<file path="src/rtl/seg7_ascii_capture_pkg.sv">
// Shared constants, FSM state type and glyph decode table for the seven-segment to ASCII capture block.
// Segment buses are active-low, bit0 = a .. bit6 = g.
package seg7_ascii_capture_pkg;

    localparam int unsigned SEG_W   = 7;
    localparam int unsigned DIGITS  = 5;
    localparam int unsigned FRAME_W = SEG_W * DIGITS;
    localparam int unsigned ASCII_W = 8;
    localparam int unsigned IDX_W   = 3;
    localparam int unsigned CNT_W   = 8;

    localparam int unsigned SEG_A = 0;
    localparam int unsigned SEG_B = 1;
    localparam int unsigned SEG_C = 2;
    localparam int unsigned SEG_D = 3;
    localparam int unsigned SEG_E = 4;
    localparam int unsigned SEG_F = 5;
    localparam int unsigned SEG_G = 6;

    localparam logic [SEG_W-1:0]   BLANK_PAT    = 7'h7F;
    localparam logic [ASCII_W-1:0] BLANK_CHAR   = 8'h20;
    localparam logic [ASCII_W-1:0] UNKNOWN_CHAR = 8'h3F;

    typedef enum logic {
        ST_IDLE = 1'b0,
        ST_SEND = 1'b1
    } state_e;

    typedef struct packed {
        logic [ASCII_W-1:0] code;
        logic               bad;
    } glyph_t;

    // Colliding shapes resolve to the digit; letters come out uppercase.
    function automatic glyph_t decode_glyph(input logic [SEG_W-1:0] pat);
        glyph_t g;
        g.code = UNKNOWN_CHAR;
        g.bad  = 1'b0;
        case (pat)
            7'h40: g.code = 8'h30;
            7'h79: g.code = 8'h31;
            7'h24: g.code = 8'h32;
            7'h30: g.code = 8'h33;
            7'h19: g.code = 8'h34;
            7'h12: g.code = 8'h35;
            7'h02: g.code = 8'h36;
            7'h78: g.code = 8'h37;
            7'h00: g.code = 8'h38;
            7'h10: g.code = 8'h39;
            7'h08: g.code = 8'h41;
            7'h03: g.code = 8'h42;
            7'h46: g.code = 8'h43;
            7'h21: g.code = 8'h44;
            7'h06: g.code = 8'h45;
            7'h0E: g.code = 8'h46;
            7'h09: g.code = 8'h48;
            7'h61: g.code = 8'h4A;
            7'h47: g.code = 8'h4C;
            7'h2B: g.code = 8'h4E;
            7'h23: g.code = 8'h4F;
            7'h0C: g.code = 8'h50;
            7'h2F: g.code = 8'h52;
            7'h07: g.code = 8'h54;
            7'h41: g.code = 8'h55;
            7'h11: g.code = 8'h59;
            7'h3F: g.code = 8'h2D;
            BLANK_PAT: g.code = BLANK_CHAR;
            default: g.bad = 1'b1;
        endcase
        return g;
    endfunction

endpackage

</file>
<file path="src/rtl/seg7_glyph_decode.sv">
// Combinational lookup of one active-low seven-segment pattern into an ASCII byte and an unknown flag.
module seg7_glyph_decode
    import seg7_ascii_capture_pkg::*;
(
    input  logic [SEG_W-1:0]   pat_i,
    output logic [ASCII_W-1:0] ascii_c_o,
    output logic               bad_c_o
);

    glyph_t glyph_c;

    always_comb begin
        glyph_c = decode_glyph(pat_i);
    end

    assign ascii_c_o = glyph_c.code;
    assign bad_c_o   = glyph_c.bad;

endmodule

</file>
<file path="src/rtl/seg7_ascii_capture.sv">
// Captures a stable five-digit seven-segment frame and streams it out as ASCII beats, leftmost digit first,
// over a valid/ready handshake. Identical frames are sent only once.
module seg7_ascii_capture
    import seg7_ascii_capture_pkg::*;
#(
    parameter int unsigned STABLE_CYCLES = 4
) (
    input  logic               clk_i,
    input  logic               rst_i,
    input  logic [SEG_W-1:0]   hex_seg4_i,
    input  logic [SEG_W-1:0]   hex_seg3_i,
    input  logic [SEG_W-1:0]   hex_seg2_i,
    input  logic [SEG_W-1:0]   hex_seg1_i,
    input  logic [SEG_W-1:0]   hex_seg0_i,
    input  logic               ascii_ready_i,
    output logic [ASCII_W-1:0] ascii_code_o,
    output logic               ascii_valid_o,
    output logic               frame_start_o,
    output logic               frame_end_o,
    output logic               bad_glyph_o
);

    localparam logic [IDX_W-1:0]   IDX_FIRST  = IDX_W'(DIGITS - 1);
    localparam logic [CNT_W-1:0]   CNT_STABLE = CNT_W'(STABLE_CYCLES);
    localparam logic [FRAME_W-1:0] BLANK_FRAME = {DIGITS{BLANK_PAT}};

    state_e               state_q, state_d;
    logic [FRAME_W-1:0]   sample_q, sample_d;
    logic [FRAME_W-1:0]   frame_q, frame_d;
    logic [FRAME_W-1:0]   last_q, last_d;
    logic [CNT_W-1:0]     cnt_q, cnt_d;
    logic                 first_sent_q, first_sent_d;
    logic [IDX_W-1:0]     idx_q, idx_d;
    logic                 valid_q, valid_d;
    logic [ASCII_W-1:0]   code_q, code_d;
    logic                 start_q, start_d;
    logic                 end_q, end_d;
    logic                 bad_q, bad_d;

    logic [FRAME_W-1:0]   live_c;
    logic                 stable_c;
    logic                 accept_c;
    logic [IDX_W-1:0]     sel_idx_c;
    logic [SEG_W-1:0]     digit_c;
    logic [ASCII_W-1:0]   ascii_c;
    logic                 bad_c;

    assign live_c   = {hex_seg4_i, hex_seg3_i, hex_seg2_i, hex_seg1_i, hex_seg0_i};
    assign stable_c = (cnt_q == CNT_STABLE);
    assign accept_c = valid_q && ascii_ready_i;

    // Digit to present next: the current index on the first beat, the following one on accept.
    assign sel_idx_c = accept_c ? (idx_q - IDX_W'(1)) : idx_q;

    always_comb begin
        digit_c = BLANK_PAT;
        for (int unsigned i = 0; i < DIGITS; i++) begin
            if (sel_idx_c == IDX_W'(i)) begin
                digit_c = frame_q[i*SEG_W +: SEG_W];
            end
        end
    end

    seg7_glyph_decode u_decode (
        .pat_i     (digit_c),
        .ascii_c_o (ascii_c),
        .bad_c_o   (bad_c)
    );

    always_comb begin
        state_d      = state_q;
        sample_d     = live_c;
        frame_d      = frame_q;
        last_d       = last_q;
        cnt_d        = cnt_q;
        first_sent_d = first_sent_q;
        idx_d        = idx_q;
        valid_d      = valid_q;
        code_d       = code_q;
        start_d      = start_q;
        end_d        = end_q;
        bad_d        = bad_q;

        if (live_c != sample_q) begin
            cnt_d = '0;
        end else if (!stable_c) begin
            cnt_d = cnt_q + CNT_W'(1);
        end

        case (state_q)
            ST_IDLE: begin
                if (stable_c && (!first_sent_q || (sample_q != last_q))) begin
                    state_d      = ST_SEND;
                    frame_d      = sample_q;
                    last_d       = sample_q;
                    first_sent_d = 1'b1;
                    idx_d        = IDX_FIRST;
                end
            end
            ST_SEND: begin
                if (accept_c && (idx_q == '0)) begin
                    state_d = ST_IDLE;
                    valid_d = 1'b0;
                    start_d = 1'b0;
                    end_d   = 1'b0;
                    bad_d   = 1'b0;
                end else if (!valid_q || accept_c) begin
                    valid_d = 1'b1;
                    code_d  = ascii_c;
                    bad_d   = bad_c;
                    start_d = (sel_idx_c == IDX_FIRST);
                    end_d   = (sel_idx_c == '0);
                    idx_d   = sel_idx_c;
                end
            end
            default: state_d = ST_IDLE;
        endcase
    end

    always_ff @(posedge clk_i or posedge rst_i) begin
        if (rst_i) begin
            state_q      <= ST_IDLE;
            sample_q     <= BLANK_FRAME;
            frame_q      <= BLANK_FRAME;
            last_q       <= BLANK_FRAME;
            cnt_q        <= '0;
            first_sent_q <= 1'b0;
            idx_q        <= IDX_FIRST;
            valid_q      <= 1'b0;
            code_q       <= '0;
            start_q      <= 1'b0;
            end_q        <= 1'b0;
            bad_q        <= 1'b0;
        end else begin
            state_q      <= state_d;
            sample_q     <= sample_d;
            frame_q      <= frame_d;
            last_q       <= last_d;
            cnt_q        <= cnt_d;
            first_sent_q <= first_sent_d;
            idx_q        <= idx_d;
            valid_q      <= valid_d;
            code_q       <= code_d;
            start_q      <= start_d;
            end_q        <= end_d;
            bad_q        <= bad_d;
        end
    end

    assign ascii_code_o  = code_q;
    assign ascii_valid_o = valid_q;
    assign frame_start_o = start_q;
    assign frame_end_o   = end_q;
    assign bad_glyph_o   = bad_q;

endmodule
</file>
<file path="config.mk">
export PLATFORM = ihp-sg13g2
export DESIGN_NAME = seg7_ascii_capture
export DESIGN_NICKNAME = d
export VERILOG_FILES = /design/src/rtl/seg7_ascii_capture_pkg.sv /design/src/rtl/seg7_glyph_decode.sv /design/src/rtl/seg7_ascii_capture.sv
export SDC_FILE = /design/constraint.sdc
export NUM_CORES = 1
export LEC_CHECK = 0
export ABC_AREA = 1
export BUFFER_PORTS_ARGS = -buffer_cell sg13g2_buf_2
export CORE_ASPECT_RATIO = 0.8
export CORE_MARGIN = 17
export CORE_UTILIZATION = 57
export CTS_CLUSTER_SIZE = 6
export DETAILED_ROUTE_END_ITERATION = 6
export PLACE_DENSITY = 0.88
export SLEW_MARGIN = 20
export SYNTH_ARGS = -nofsm -noshare
export SYNTH_HDL_FRONTEND = slang
export SYNTH_HIERARCHICAL = 1
export SYNTH_SLANG_ARGS = --single-unit
</file>
<file path="constraint.sdc">
create_clock -name clk_i -period 2.6 [get_ports clk_i]
set_input_delay 0.13 -clock clk_i [delete_from_list [all_inputs] [get_ports clk_i]]
set_output_delay 0.13 -clock clk_i [all_outputs]
set_load 0.01 [all_outputs]
</file>
==> out/summary.txt, run 1 <==
Status: finished, violations left
Failing checks: max-fanout violations
Max-fanout violation count: 1
Max-cap violations: 0
Post-Syn Nets: 719
Compound-cell area share of the yosys netlist: 6.85%
Pre-antenna DRT Iters: 4
Global-route wire length before repair: 30200 um
Final core utilization: 67.8%
Post-synthesis register bit count: 95
Skew-Pair Late Insertion Delay: 0.30 ns
Row cnt: 31
CTS tree: done
Synth Flop Type: dfrbpq_1
DRC viols: 0
Filler instances: 818
H-tree depth: 4
Final wirelength: 18700 um
Leading area contributor after synthesis: dfrbpq_1
Top cells by area, synth: dfrbpq_1 (46%), nand2_1 (6.9%), o21ai_1 (5.1%)
Synth top area share: 45.8%
Max stage delay on crit path: 0.31 ns
Antenna Nets Post-Route: 0
WP data required: 2.77 ns
Final worst-path cycle share: 87.8%
DP HPWL: 14600 um
CP delay by family, top: simple AND/OR/NAND/NOR gates
Critical path cell sequence: nand2_2 -> nand2_1 -> nand2_2 -> nor2_2 -> inv_4 -> nor2_2 -> a22oi_1 -> nor2_1 -> inv_2 -> nand2_2 -> inv_4 -> nand2_2 -> o21ai_1 -> nor2_1 -> nand2_1 -> nor2b_2 -> nand2_2 -> inv_1 -> nand2_1 -> o21ai_1
Tmin final: 2.28 ns
DR vias/cell: 5.87
Buf/Inv on CP: 4
Placer Congestion: 0.489
Simple-gate area share of the yosys netlist: 28.2%
Most frequent cell on the critical path: nand2_2
Die X: 183 um
Distinct cells, synth: 33
Slew margin rel.: 85.4%
Worst Path Max Fanout: 8
Final nets: 836
Share of cells above drive strength 1: 25.8%
Initial Util: 58.3%
Commonest non-fill, non-tap cell in the layout: nand2_1
Final hold slack: 0.204 ns
Hold Fails Final Rpt: 0
Die height: 153 um
Hold Crit Class: primary input to register
Critical path type: register to register
# diodes: 0
XOR/XNOR share of the synthesized area: 6.28%
Most used cells in the layout excluding fill and tap cells: nand2_1 (97), dfrbpq_1 (95), inv_1 (83)
Syn Inst Count: 681
Worst r2r src: ascii_valid_o$_DFFE_PP0P_
CP Capture Type: register
Peak supply drop: 4.78 mV
Worst setup SP type: register
Setup violators final: 0
Yosys Warn Count: 4
CP startpoint: ascii_valid_o$_DFFE_PP0P_
DR WL/cell: 23.5 um
Clk sinks: 95
Slowest cell on crit path: nor2_1
Clock root cell: buf_8
Leak pwr: 0.439 uW
Worst-margin pin slew: 0.367 ns
Area Overhead vs Synth: 16.2%
Vias in the first global route: 4627
Crit path DAT: 2.45 ns
Total GRT Usage: 9.34%
Num CTS Buffers: 17
Iter 0 DRT Violations: 276
Aggregate global routing overflow: 0
TAP cells: 0
Final Max Tran Viols: 0
Clock slew at reported path FFs: 0.03 ns
Placed cell areas: 10500 um^2
PD cells: 346 nW/um^2
Largest family of logic cells by synthesized area: simple AND/OR/NAND/NOR gates
Die area: 28100 um^2
Multiplexer share of the synthesized area: 1.61%
Initial antenna violation count: 0
Hold path start: ascii_ready_i
IO Port Bufs: 49
Largest net degree at the start of global routing: 17
Worst-case clock buffer depth: 2
Sequential element share of the synthesized area: 45.8%
I/O Pins: 50
Core Area: 17400 um^2
Fmax: 438 MHz
Total number of vias: 4677
Avg Synthesized Cell Area: 14.9 um^2
RSZ-0062 raised after global routing: false
Finished Cell Area: 11800 um^2
Synthesized area: 10200 um^2
Fin Clk Skew: 0.00883 ns
Setup tns final: 0 ns
through the flow:
stage	setup WS (ns)	total power, uW	std cells
after floorplan	0.624	2540	681
after global placement	0.477	2680	744
after detailed placement	0.385	2710	744
after CTS	0.355	4110	797
after global routing	0.0880	4230	797
final	0.317	4090	797
path summary, 6_finish.rpt:
path | endpoint | slack, ns | depth (start not counted)
worst max-delay path | bad_glyph_o$_DFFE_PP0P_ | 0.32 | 20
worst min-delay path | frame_end_o$_DFFE_PP0P_ | 0.20 | 3
worst max register to register | bad_glyph_o$_DFFE_PP0P_ | 0.32 | 20
worst min register to register | first_sent_q$_DFFE_PP0P_ | 0.30 | 1
max in group asynchronous | ascii_code_o[2]$_DFFE_PP0P_ | 1.60 | 5
min in group asynchronous | last_q[11]$_DFFE_PP1P_ | 0.29 | 3
per-layer routing:
| layer | up-vias | wire (um) | GRT usage [%] |
|---|---|---|---|
| Metal2 | 2061 | 9800 | 24.0 |
| Metal5 | - | 46 | 0 |
| Metal3 | 196 | 7790 | 14.3 |
| Metal1 | 2416 | - | - |
| Metal4 | 4 | 1060 | 0.255 |
synth_stat cells (15+ instances only):
cell and number:
nand3_1 16, nand2_1 97, xor2_1 28, nand2_2 45, inv_4 15, dfrbpq_1 95
nor2_2 39, inv_2 27, inv_1 82, o21ai_1 57, xnor2_1 16, nor2_1 69
registers in the layout (all words and copies together) (netlist names):
| register | cells |
|---|---|
| bad_glyph_o | 1 |
| ascii_valid_o | 1 |
| state_q | 1 |
| frame_end_o | 1 |
| frame_start_o | 1 |
| idx_q | 3 |
| ascii_code_o | 8 |
| cnt_q | 8 |
| first_sent_q | 1 |
| last_q | 35 |
| sample_q | 35 |
area by class of cell:
class	count	area (um^2)	area share, %
timing repair buffer	113	1230	10.4
inverter	124	806	6.82
clock inverter	1	5.44	0.0461
multi-input combinational	446	4370	37.0
tie	1	7.26	0.0614
sequential	95	4650	39.4
clock buffer	17	749	6.34
kinds of logic (layout without fill, tap and decap cells):
logic type,Yosys count,count (layout)
buffers and inverters,139,255
AOI/OAI and AO/OA,74,74
other,1,1
xor gates and xnor gates,44,44
and+or+nand+nor,319,319
DFF,95,95
muxes,9,9
report_power, final:
| part | internal, uW | total (uW) | switching (uW) |
|---|---|---|---|
| Sequential | 2130 | 2200 | 72.1 |
| Combinational | 235 | 531 | 296 |
| Clock | 922 | 1360 | 433 |
| Total | 3290 | 4090 | 801 |
what timing repair did:
action | in CTS | in global routing
hold buffers | 35 | 0
setup buffers | 0 | 0
gates resized for setup | 0 | 0
endpoints found under the setup margin | 0 | 0
hold endpoints to repair | 35 | 0
worst reg2reg max path, delay by kind of cell, from the launching register on:
kind | cells | stage delay [ns]
compound gates | 3 | 0.24
buf+inv | 4 | 0.27
flops | 1 | 0.20
simple gates | 13 | 1.43
(Power assumes the default switching activity.)
==> inputs of run 2 (changes only) <==
Settings changed: PLACE_DENSITY 0.88 to 0.89, SYNTH_HIERARCHICAL 1 to default.
==> run 2 against run 1 <==
Against the previous run:
- hold slack worse by 0.060 ns
- largest power group unchanged
- the run still ends with max-fanout violations unresolved
- first-iteration DRC count grew 51%
- critical path type unchanged
- highest routed layer unchanged
- critical endpoint is now ascii_code_o[3]$_DFFE_PP0P_
- final area fell by 4.4%
==> out/summary.txt, run 2 <==
DRC viols: 0 (unchanged)
Top Registers: last_q x35, sample_q x35, cnt_q x8
Share of cells above drive strength 1: 12.5% (-13 points)
Clock slew at reported path FFs: 0.03 ns (about the same)
DP HPWL: 15500 um (+5.8%)
Initial antenna violation count: 0 (unchanged)
Switching power: 762 uW (-4.8%)
Setup violators final: 0 (unchanged)
WL Metal2: 9990 um (+1.9%)
Aggregate global routing overflow: 0 (unchanged)
Reg2reg setup slack: 0.26 ns (-0.06 ns)
Area Overhead vs Synth: 19.5%
Final Non-Filler Cells: 768 (-3.6%)
Synth Flop Type: dfrbpq_1
Num CTS Buffers: 17 (unchanged)
Fin Clk Skew: 0.00427 ns (-0.00456 ns)
DR WL/cell: 26.6 um (+13%)
# diodes: 0 (unchanged)
Initial Util: 60.0% (+1.8 points)
Slowest cell on crit path: nand3_1
Setup tns final: 0 ns (unchanged)
Worst-case clock buffer depth: 2 (unchanged)
Final nets: 806 (-3.6%)
WP data required: 2.78 ns (about the same)
Peak supply drop: 8.48 mV (+77%)
Die X: 178 um (-2.9%)
Leading area contributor after synthesis: dfrbpq_1
DR vias/cell: 6.36 (+8.3%)
CP Capture Type: register
Placer Congestion: 0.543 (+11%)
Failing checks: max-fanout violations
Combinational Power Share: 11.2% (-1.8 points)
TAP cells: 0 (unchanged)
Worst-margin pin slew: 0.434 ns (+0.0674 ns)
Core Area: 15700 um^2 (-9.8%)
Yosys Warn Count: 1 (-3)
Final hold slack: 0.144 ns (-0.0603 ns)
Clock root cell: buf_8
IO Port Bufs: 48 (-2.0%)
CTS tree: done
CP delay by family, top: simple AND/OR/NAND/NOR gates
RSZ-0062 raised after global routing: false
Syn Inst Count: 654 (-4.0%)
Final worst-path cycle share: 90.0% (+2.2 points)
PD cells: 350 nW/um^2 (+1.2%)
Skew-Pair Late Insertion Delay: 0.30 ns (about the same)
Critical path type: register to register
Tmin final: 2.34 ns (+0.0584 ns)
Die area: 26500 um^2 (-5.6%)
Slew margin rel.: 82.7% (-2.7 points)
Final core utilization: 71.8% (+4.0 points)
Top cell types by occurrence after synthesis: inv_1 (113), nand2_1 (96), dfrbpq_1 (94)
Internal: 3190 uW (-2.9%)
Clk sinks: 94 (-1.1%)
Post-CTS setup buffers: 0 (unchanged)
Global-route wire length before repair: 32500 um (+7.7%)
Max-cap violations: 0 (unchanged)
Top-count cell post-synth: inv_1
Antenna Nets Post-Route: 0 (unchanged)
Die height: 149 um (-2.8%)
I/O Pins: 50 (unchanged)
Metal4 wire len: 1520 um (+44%)
Synth top area share: 48.8% (+3.0 points)
# resized after CTS: 0 (unchanged)
DR WL Metal3: 8880 um (+14%)
CP Depth: 19 (-5.0%)
RR Endpoint: ascii_code_o[3]$_DFFE_PP0P_
Setup ws final: 0.259 ns (-0.0584 ns)
Final wirelength: 20400 um (+9.3%)
Status: finished, violations left
Synthesized area: 9450 um^2 (-7.1%)
Vias in the first global route: 4875 (+5.4%)
Setup WS pre-CTS: 0.461 ns (+0.0760 ns)
Avg Synthesized Cell Area: 14.4 um^2 (-3.2%)
Most used cells in the layout excluding fill and tap cells: inv_1 (115), nand2_1 (96), dfrbpq_1 (94)
Switching fraction of total power: 19.3% (-0.31 points)
Commonest non-fill, non-tap cell in the layout: inv_1
Hold Fails Final Rpt: 0 (unchanged)
Sequential Power Share: 54.3% (+0.4 points)
Critical path cell sequence: nand3_1 -> nand2_2 -> buf_1 -> nand3_1 -> nor2_1 -> nor2_1 -> nor2b_2 -> nor2_2 -> inv_1 -> nor2_1 -> nand2_1 -> nand2_1 -> nor2_2 -> nand2_2 -> nor2b_2 -> nand2_2 -> nand3_1 -> nor2b_1 -> nor2b_1
Largest net degree at the start of global routing: 17 (unchanged)
Max stage delay on crit path: 0.35 ns (+0.04 ns)
Clock power frac: 34.5% (+1.4 points)
Worst r2r src: idx_q[0]$_DFFE_PP0P_
Top cells by area, synth: dfrbpq_1 (49%), nand2_1 (7.4%), inv_1 (6.5%)
Leak pwr: 0.366 uW (-17%)
Max-fanout violation count: 1 (unchanged)
Hold Crit Class: primary input to async pin
Reg2Reg Depth: 19 (-5.0%)
CTS hold repair buffers: 35 (unchanged)
Crit path DAT: 2.52 ns (+0.07 ns)
Sequential element share of the synthesized area: 48.8% (+3.0 points)
Buf/Inv on CP: 2 (-2)
Post-synthesis register bit count: 94 (-1.1%)
Distinct cells, synth: 32 (-3.0%)
Iter 0 DRT Violations: 418 (+51%)
H-tree depth: 4 (unchanged)
CP startpoint: idx_q[0]$_DFFE_PP0P_
Final Max Tran Viols: 0 (unchanged)
Placed insts: 714 (-4.0%)
Worst setup SP type: register
Pre-antenna DRT Iters: 4 (unchanged)
Total GRT Usage: 10.8% (+1.5 points)
Worst Path Max Fanout: 8 (unchanged)
Total number of vias: 4883 (+4.4%)
Fmax: 427 MHz (-2.5%)
Post-Syn Nets: 692 (-3.8%)
Row cnt: 29 (-6.5%)
run 2: per-layer routing:
metal / share of wire [%] / global-route usage, % / vias up
Metal3: 44 / 16.7 / 239
Metal5: 0.12 / 0 / -
Metal2: 49 / 27.2 / 2228
Metal1: - / - / 2407
Metal4: 7.5 / 0.668 / 9
run 2: cell type report:
| cell class | count | area, um^2 |
|---|---|---|
| clock inverter | 2 | 10.9 |
| tie | 1 | 7.26 |
| clock buffer | 17 | 749 |
| multi-input combinational | 426 | 4060 |
| sequential | 94 | 4600 |
| fill | 669 | 4440 |
| inverter | 116 | 640 |
| timing repair buffer | 112 | 1220 |
run 2: worst max path at each step:
| stage | endpoint | slack [ns] |
|---|---|---|
| 6_report | ascii_code_o[3]$_DFFE_PP0P_ | 0.26 |
| 5_1_grt | ascii_code_o[0]$_DFFE_PP0P_ | 0.03 |
| 4_1_cts | ascii_code_o[0]$_DFFE_PP0P_ | 0.32 |
| 3_5_place_dp | ascii_code_o[0]$_DFFE_PP0P_ | 0.46 |
| 3_3_place_gp | ascii_code_o[3]$_DFFE_PP0P_ | 0.60 |
| 2_1_floorplan | ascii_code_o[0]$_DFFE_PP0P_ | 0.64 |
run 2: cell families after synthesis:
kind of cell,after synthesis,synth area share [%]
AOI/OAI and AO/OA,84,8.71
and+or+nand+nor,294,26.7
buffers and inverters,133,8.20
xor gates and xnor gates,43,6.61
DFF,94,48.8
muxes,5,0.961
other,1,0.0768
run 2: power by group through the flow:
stage          registers (uW)  clock network, uW  logic, uW
6_report                 2150               1360        443
5_1_grt                  2160               1430        486
4_1_cts                  2150               1380        439
3_5_place_dp             2160                  0        406
3_3_place_gp             2160                  0        391
2_1_floorplan            2160                  0        247
run 2: per-stage QoR:
step,total power [uW],instance area (um^2)
after floorplan,2410,9450
after global placement,2550,9960
after detailed placement,2570,9960
after CTS,3960,11300
after global routing,4080,11300
final,3950,11300
==> inputs of run 3 (changes only) <==
Settings changed: CORE_ASPECT_RATIO 0.8 to default.
==> run 3 against run 2 <==
Against the previous run:
- the run still ends with max-fanout violations unresolved
- worst setup slack better by 0.062 ns
- sequential power about the same
- flip-flop and latch count unchanged
- clock power down 39%
- maximum frequency up 2.7%
- sequential share of layout area up 1.3 points
==> out/summary.txt, run 3 (synthesis gave the netlist of run 2 again) <==
Status: finished, violations left
Failing checks: max-fanout violations
Clk sinks: 94 (unchanged)
Post-CTS setup buffers: 0 (unchanged)
Initial antenna violation count: 0 (unchanged)
Vias in the first global route: 4793 (-1.7%)
Reg2Reg Depth: 17 (-2)
Setup tns final: 0 ns (unchanged)
DRC viols: 0 (unchanged)
Placed cell areas: 9970 um^2 (about the same)
Setup ws final: 0.321 ns (+0.0624 ns)
Die height: 163 um (+9.1%)
Final Max Tran Viols: 0 (unchanged)
Worst-margin pin slew: 0.461 ns (+0.0270 ns)
Critical path type: register to register
Tmin final: 2.28 ns (-0.0624 ns)
Total number of vias: 4981 (+2.0%)
Fmax: 439 MHz (+2.7%)
Clock root cell: buf_4
Placed insts: 715 (+0.14%)
Filler instances: 710 (+6.1%)
Worst setup SP type: register
Max-fanout violation count: 1 (unchanged)
Fin Clk Skew: 0.00413 ns (-0.000143 ns)
Top Registers: last_q x35, sample_q x35, cnt_q x8
Clock slew at reported path FFs: 0.04 ns (about the same)
Critical path cell sequence: nand3_1 -> nand2_2 -> buf_1 -> nand3_1 -> nor2_1 -> nor2_2 -> nand3_1 -> nand2_2 -> nor2_2 -> nand3_1 -> and2_1 -> nand2_1 -> nor2_2 -> nand2_2 -> nand3_1 -> nor2b_1 -> nor2b_1
IO Port Bufs: 48 (unchanged)
Worst-case clock buffer depth: 2 (unchanged)
Num CTS Buffers: 17 (unchanged)
Final worst-path cycle share: 87.6% (-2.4 points)
Row cnt: 33 (+14%)
Aggregate global routing overflow: 0 (unchanged)
Register area: 4600 um^2 (unchanged)
Worst r2r src: idx_q[0]$_DFFE_PP0P_
Die area: 26500 um^2 (-0.21%)
Slowest cell on crit path: nand3_1
Skew-Pair Late Insertion Delay: 0.34 ns (+0.04 ns)
Peak supply drop: 9.74 mV (+15%)
Most frequent cell on the critical path: nand3_1
Area Overhead vs Synth: 15.8%
TAP cells: 0 (unchanged)
Share of cells above drive strength 1: 12.5% (-0.016 points)
Setup violators final: 0 (unchanged)
Multi-input logic area: 4060 um^2 (unchanged)
Total GRT Usage: 10.6% (-0.27 points)
I/O Pins: 50 (unchanged)
Most used cells in the layout excluding fill and tap cells: inv_1 (115), nand2_1 (96), dfrbpq_1 (94)
DR vias/cell: 6.48 (+1.9%)
Largest net degree at the start of global routing: 17 (unchanged)
Finished Cell Area: 10900 um^2 (-3.1%)
Leak pwr: 0.395 uW (+7.8%)
Hold Fails Final Rpt: 0 (unchanged)
Initial Util: 59.1% (-0.95 points)
PD cells: 312 nW/um^2 (-11%)
Final nets: 807 (+0.12%)
Antenna Nets Post-Route: 0 (unchanged)
Slew margin rel.: 81.6% (-1.1 points)
Iter 0 DRT Violations: 435 (+4.1%)
RSZ-0062 raised after global routing: false
Core Area: 16000 um^2 (+1.6%)
CTS tree: done
DR WL/cell: 25.7 um (-3.4%)
CP Capture Type: register
WP data required: 2.83 ns (+0.05 ns)
Placer Congestion: 0.523 (-3.6%)
Pre-antenna DRT Iters: 5 (+1)
Crit path DAT: 2.50 ns (-0.02 ns)
Final Non-Filler Cells: 769 (+0.13%)
Setup WS pre-CTS: 0.422 ns (-0.0383 ns)
Final hold slack: 0.0873 ns (-0.0567 ns)
Commonest non-fill, non-tap cell in the layout: inv_1
Final wirelength: 19800 um (-3.2%)
Hold Crit Class: primary input to async pin
RR Endpoint: ascii_code_o[0]$_DFFE_PP0P_
Global-route wire length before repair: 31700 um (-2.5%)
Reg2reg setup slack: 0.32 ns (+0.06 ns)
# diodes: 0 (unchanged)
DP HPWL: 15100 um (-2.6%)
Max stage delay on crit path: 0.33 ns (-0.02 ns)
Worst Path Max Fanout: 8 (unchanged)
H-tree depth: 4 (unchanged)
Max-cap violations: 0 (unchanged)
Die X: 163 um (-8.5%)
-- run 3: cell count changes in the layout (fill, tap and decap cells not counted), sizes merged --
cell / delta
buf: +1
-- run 3: worst max-delay path by stage --
| stage | from | endpoint |
|---|---|---|
| global placement | idx_q[0]$_DFFE_PP0P_ | ascii_code_o[0]$_DFFE_PP0P_ |
| floorplan | rst_i | ascii_code_o[0]$_DFFE_PP0P_ |
| CTS | idx_q[0]$_DFFE_PP0P_ | ascii_code_o[0]$_DFFE_PP0P_ |
| global route | idx_q[0]$_DFFE_PP0P_ | ascii_code_o[0]$_DFFE_PP0P_ |
| detailed placement | idx_q[0]$_DFFE_PP0P_ | ascii_code_o[0]$_DFFE_PP0P_ |
| finish | idx_q[0]$_DFFE_PP0P_ | ascii_code_o[0]$_DFFE_PP0P_ |
-- run 3: cell type report --
cell class / count / share of cell area [%]
Sequential cell: 94 / 42.1
Multi-Input combinational cell: 426 / 37.1
Clock inverter: 2 / 0.0995
Inverter: 116 / 5.85
Timing Repair Buffer: 113 / 11.2
Clock buffer: 17 / 3.58
Tie cell: 1 / 0.0663
-- run 3: power breakdown --
group	switching (uW)	total, uW	internal, uW
logic	263	448	185
registers	59.8	2140	2080
clock network	356	823	467
-- run 3: per-layer routing --
| layer | share of wire (%) | track usage, % | wire [um] | up-vias |
|---|---|---|---|---|
| Metal5 | 0.18 | 0 | 35 | - |
| Metal1 | - | - | - | 2408 |
| Metal4 | 7.3 | 0.381 | 1440 | 6 |
| Metal3 | 41 | 15.0 | 8010 | 269 |
| Metal2 | 52 | 28.5 | 10300 | 2298 |
-- run 3: repair_timing --
item / in CTS / in global routing
hold endpoints to repair: 35 / 0
resized for setup: 0 / 0
hold buffers: 35 / 0
-- run 3: per-stage QoR --
| stage | utilization [%] | power (uW) |
|---|---|---|
| detailed placement | 62.3 | 2570 |
| CTS | 68.4 | 3420 |
| finish | 68.4 | 3410 |
| floorplan | - | 2410 |
| global route | 68.4 | 3540 |
| global placement | 62.3 | 2550 |
-- run 3: critical path: cells and delay by family, from the launching register on --
family                 cells  cell delay (ns)
AND/OR/NAND/NOR           16             1.75
flip-flops                 1             0.26
buffers and inverters      1             0.17
